[src/rtl/disp_scan_ctrl.sv]
// Multiplexed 4-group display scanner: optional snapshot handshake, then per slot
// BLANK cycles all-off followed by PRESCALE cycles with one active-low group select.
module disp_scan_ctrl #(
  parameter int PRESCALE = 50000,
  parameter int BLANK    = 16
) (
  input  logic       clk,
  input  logic       rst,
  input  logic       en,
  input  logic       hold,
  input  logic       snap_ack,
  output logic       snap_req,
  output logic [3:0] sel_n,
  output logic [1:0] slot,
  output logic       blank,
  output logic       frame_done
);

  localparam int CMAX = (PRESCALE > BLANK) ? PRESCALE : BLANK;
  localparam int CW   = (CMAX > 1) ? $clog2(CMAX) : 1;
  localparam logic [CW-1:0] BLANK_LAST = CW'(BLANK - 1);
  localparam logic [CW-1:0] SHOW_LAST  = CW'(PRESCALE - 1);

  typedef enum logic [1:0] {IDLE, SNAP, BLNK, SHOW} state_t;

  state_t        state;
  logic [CW-1:0] cnt;
  logic          en_drop;

  function automatic logic [3:0] sel_for(input logic [1:0] s);
    case (s)
      2'd0:    sel_for = 4'b1110;
      2'd1:    sel_for = 4'b1101;
      2'd2:    sel_for = 4'b1011;
      default: sel_for = 4'b0111;
    endcase
  endfunction

  always_ff @(posedge clk or posedge rst) begin
    if (rst) begin
      state      <= IDLE;
      cnt        <= '0;
      en_drop    <= 1'b0;
      snap_req   <= 1'b0;
      sel_n      <= 4'b1111;
      slot       <= 2'd0;
      blank      <= 1'b1;
      frame_done <= 1'b0;
    end else begin
      frame_done <= 1'b0;
      case (state)
        IDLE: begin
          cnt     <= '0;
          en_drop <= 1'b0;
          slot    <= 2'd0;
          sel_n   <= 4'b1111;
          blank   <= 1'b1;
          if (en) begin
            if (!hold) begin
              state    <= SNAP;
              snap_req <= 1'b1;
            end else begin
              state <= BLNK;
            end
          end
        end

        // The request is never withdrawn early; a disable seen here is remembered
        // and honoured once the latch side has acknowledged.
        SNAP: begin
          if (snap_ack) begin
            snap_req <= 1'b0;
            cnt      <= '0;
            en_drop  <= 1'b0;
            state    <= (en_drop || !en) ? IDLE : BLNK;
          end else if (!en) begin
            en_drop <= 1'b1;
          end
        end

        BLNK: begin
          if (!en) begin
            state <= IDLE;
            slot  <= 2'd0;
            cnt   <= '0;
          end else if (cnt == BLANK_LAST) begin
            state <= SHOW;
            cnt   <= '0;
            sel_n <= sel_for(slot);
            blank <= 1'b0;
          end else begin
            cnt <= cnt + 1'b1;
          end
        end

        SHOW: begin
          if (!en) begin
            state <= IDLE;
            slot  <= 2'd0;
            cnt   <= '0;
            sel_n <= 4'b1111;
            blank <= 1'b1;
          end else if (cnt == SHOW_LAST) begin
            cnt   <= '0;
            sel_n <= 4'b1111;
            blank <= 1'b1;
            if (slot == 2'd3) begin
              slot       <= 2'd0;
              frame_done <= 1'b1;
              if (!hold) begin
                state    <= SNAP;
                snap_req <= 1'b1;
              end else begin
                state <= BLNK;
              end
            end else begin
              slot  <= slot + 2'd1;
              state <= BLNK;
            end
          end else begin
            cnt <= cnt + 1'b1;
          end
        end

        default: state <= IDLE;
      endcase
    end
  end

endmodule

[config.mk]
export PLATFORM = asap7
export DESIGN_NAME = disp_scan_ctrl
export DESIGN_NICKNAME = d
export VERILOG_FILES = /design/src/rtl/disp_scan_ctrl.sv
export SDC_FILE = /design/constraint.sdc
export NUM_CORES = 1
export LEC_CHECK = 0
export BUFFER_PORTS_ARGS = -buffer_cell BUFx2_ASAP7_75t_R
export CELL_PAD_IN_SITES_DETAIL_PLACEMENT = 0
export CELL_PAD_IN_SITES_GLOBAL_PLACEMENT = 1
export CORE_MARGIN = 0.5
export CORE_UTILIZATION = 50
export CORNER = TC
export DETAILED_ROUTE_END_ITERATION = 12
export PLACE_DENSITY = 0.9
export SYNTH_ARGS = -nofsm -noshare
export SYNTH_HDL_FRONTEND = slang
export SYNTH_SLANG_ARGS = --single-unit
[constraint.sdc]
# times in ps, capacitances in fF
create_clock -name clk -period 470 [get_ports clk]
set_input_delay 47 -clock clk [delete_from_list [all_inputs] [get_ports clk]]
set_output_delay 47 -clock clk [all_outputs]
set_load 2 [all_outputs]
==> impl_metrics.json <==
{
  "synth.yosys.seq_area_share_pct": 42.95,
  "max_slew_margin_pct": 20.22,
  "worst-slew-pin-transition_ps": 255.3,
  "core_um2": 47.02,
  "critPathRequiredTime_ps": 505,
  "instances_no_fill": 251,
  "cts.reportedPaths.clkPinSlew_ps": 44,
  "syn_area_per_cell_um2": 0.1489,
  "ys_async_sr_fraction_pct": 100.0,
  "fp.dieArea_um2": 64.48,
  "power.sequential.fraction_pct": 42.3,
  "global_route.usage.total_pct": 7.859,
  "numClockSinks": 28,
  "detail_route.wirelength.m2_um": 144,
  "worstHoldPathType": "input port to register",
  "maxClockFrequency_mhz": 3128,
  "route.m4.wl_um": 26,
  "route.antenna.remaining_nets": 0,
  "status": "finished, final reports clean",
  "post-cts-setup-buffers": 0,
  "clock_latency_ps": 51,
  "final-setup-viol-count": 0,
  "crit_path_end": "cnt[10]",
  "grt_start_max_net_pins": 29,
  "synth.lib_cells_used.distinct": 34,
  "post-synth-top-area-cell": "DFFASRHQNx1_ASAP7_75t_R",
  "clock_tree_from_tritoncts": "built",
  "cts_root_buffer_type": "BUFx2_ASAP7_75t_R",
  "synthesis.yosys.warnings": 1,
  "final_core_utilization_pct": 58.60,
  "hpwlAfterDp_um": 291.4,
  "peakVddDrop_mv": 1.572,
  "critical_path.reg2reg.startpoint": "state[0]",
  "path_max_fanout": 15,
  "cap_viol_max_count": 0,
  "setup_total_negative_slack_ps": 0,
  "yosys-top-cells-area": "DFFASRHQNx1_ASAP7_75t_R, OAI21x1_ASAP7_75t_R, OR3x1_ASAP7_75t_R",
  "critPathLaunch": "state[0]",
  "numCtsBuffers": 3,
  "timing_max_transition_violations_final": 0,
  "dieHeight_um": 8.030,
  "clockBufferDepth": 2,
  "area_growth_syn_to_layout_pct": 11.50,
  "power-per-cell-area_mw_per_mm2": 6444,
  "globalRoute.totalOverflow": 0,
  "grt_first_pass_wirelength_um": 666,
  "final-hold-violation-count": 0,
  "floorplan.die.width_um": 8.030,
  "detailedRoute.firstPassIterationCount": 2,
  "internal_power_mw": 0.09806,
  "cts.repair.resized": 0,
  "cts_hold_buffers": 0,
  "wire_per_inst_um": 1.562,
  "netlist_area_um2": 24.71,
  "synthFlopType": "DFFASRHQNx1_ASAP7_75t_R",
  "critPathLaunchType": "register",
  "antenna_cells_inserted": 0,
  "initial_core_util_pct": 52.56,
  "place.gp.congestion": 0.5291,
  "finalWirelength_um": 392,
  "detailedRoute.firstIterationViolations": 16,
  "highest_layer": "M5",
  "layout-drive-gt1-share_pct": 25.37,
  "power.combinational.fraction_pct": 43.0,
  "whs_ps": 25.76,
  "fillCellCount": 239,
  "cp_data_arrival_time_ps": 355,
  "number_of_vias_after_detailed_routing": 1649,
  "power.net_switching_mw": 0.07948,
  "place.port_buffers": 13,
  "first_global_vias": 1538,
  "reg2reg_to": "cnt[10]",
  "p_leak_nw": 19.03,
  "setup.worst_path.end_class": "register",
  "timing.final.crit_period_ps": 319.7,
  "m3_wirelength_um": 210,
  "r2r_slack_ps": 150,
  "ctsHtreeMaxLevel": 1,
  "yosys_register_bits": 28,
  "grt_setup_unrepaired": "false",
  "num_io_pins": 14,
  "power.clock.fraction_pct": 14.7,
  "final_nets": 208,
  "share_of_the_synthesized_area_in_the_top_cell_type_pct": 42.95,
  "clock_skew_ps": 5.490,
  "rows": 25,
  "ff2ff_path_depth": 5,
  "final_cell_mix": "DFFASRHQNx1_ASAP7_75t_R, TIEHIx1_ASAP7_75t_R, INVx1_ASAP7_75t_R, BUFx2_ASAP7_75t_R, OR3x1_ASAP7_75t_R",
  "min_from": "en",
  "drt-vias-per-instance": 6.570,
  "switching_share_pct": 44.76,
  "postSynthCellCount": 166,
  "placedCellCount": 248,
  "worstSetupPathType": "register to register",
  "drcViolationCount": 0,
  "layout_worst_path_cycle_share_pct": 68.02
}
power by group through the flow:
stage | clock network, mW | logic, mW | registers (mW)
final | 0.0261 | 0.0763 | 0.0751
after floorplan | 0 | 0.0858 | 0.0682
after global placement | 0 | 0.0748 | 0.0768
after detailed placement | 0 | 0.0760 | 0.0771
after CTS | 0.0272 | 0.0762 | 0.0751
after global routing | 0.0287 | 0.0802 | 0.0759
how the worst min path moves through the flow:
stage / to / cells past startpoint
after CTS: en_drop / 3
after global routing: en_drop / 3
after detailed placement: sel_n[0] / 1
after floorplan: sel_n[3] / 1
final: en_drop / 3
after global placement: sel_n[1] / 1
sequential cells by signal (all words and copies together) (netlist names):
signal and cells:
blank 1, frame_done 1, snap_req 1, state 2, slot 2, en_drop 1
sel_n 4, cnt 16
cells by family (layout without fill, tap and decap cells):
family | Yosys count | count (layout) | share of synthesized area [%]
AND/OR/NAND/NOR | 68 | 68 | 29.26
buffers and inverters | 26 | 34 | 7.139
AO/OA/AOI/OAI | 38 | 38 | 17.23
other | 1 | 28 | 0.1770
flip-flops | 28 | 28 | 42.95
XOR/XNOR | 5 | 5 | 3.245
area by class of cell:
type / instances / area, um2 / area share (%)
Sequential cell: 28 / 10.61 / 38.52
Tie cell: 28 / 1.225 / 4.444
Inverter: 18 / 0.8019 / 2.910
Tap cell: 50 / 1.458 / 5.291
Timing Repair Buffer: 13 / 0.9477 / 3.439
Clock buffer: 3 / 0.2187 / 0.7937
Multi-Input combinational cell: 111 / 12.29 / 44.60
critical path: stages (launching register included):
cell	delay [ps]
DFFASRHQNx1_ASAP7_75t_R	99
INVx2_ASAP7_75t_R	31
OR3x1_ASAP7_75t_R	43
AO21x1_ASAP7_75t_R	38
NAND3x2_ASAP7_75t_R	48
AND3x2_ASAP7_75t_R	42
synthesized netlist by cell type (6+ instances only):
cell type,n
NAND2x1_ASAP7_75t_R,7
AND3x1_ASAP7_75t_R,8
AOI21x1_ASAP7_75t_R,6
OR3x1_ASAP7_75t_R,11
DFFASRHQNx1_ASAP7_75t_R,28
AND5x1_ASAP7_75t_R,6
AND3x2_ASAP7_75t_R,7
INVx1_ASAP7_75t_R,17
AO21x1_ASAP7_75t_R,10
OAI21x1_ASAP7_75t_R,10
per-stage QoR:
step                      cell area (um2)  setup slack [ps]  power [mW]
final                               27.56             150.3      0.1776
after floorplan                     25.89             185.0      0.1541
after CTS                           27.56             152.0      0.1785
after global routing                27.56             143.2      0.1848
after detailed placement            27.34             158.9      0.1531
after global placement              27.34             163.6      0.1517
per-layer routing:
| metal | GRT usage [%] | vias to the layer above |
|---|---|---|
| M1 | - | 628 |
| M2 | 17.12 | 922 |
| M3 | 16.83 | 84 |
| M4 | 1.451 | 15 |
| M5 | 2.581 | 0 |
| M6 | 0 | 0 |
| M7 | 0 | - |
(Power assumes the default switching activity.)
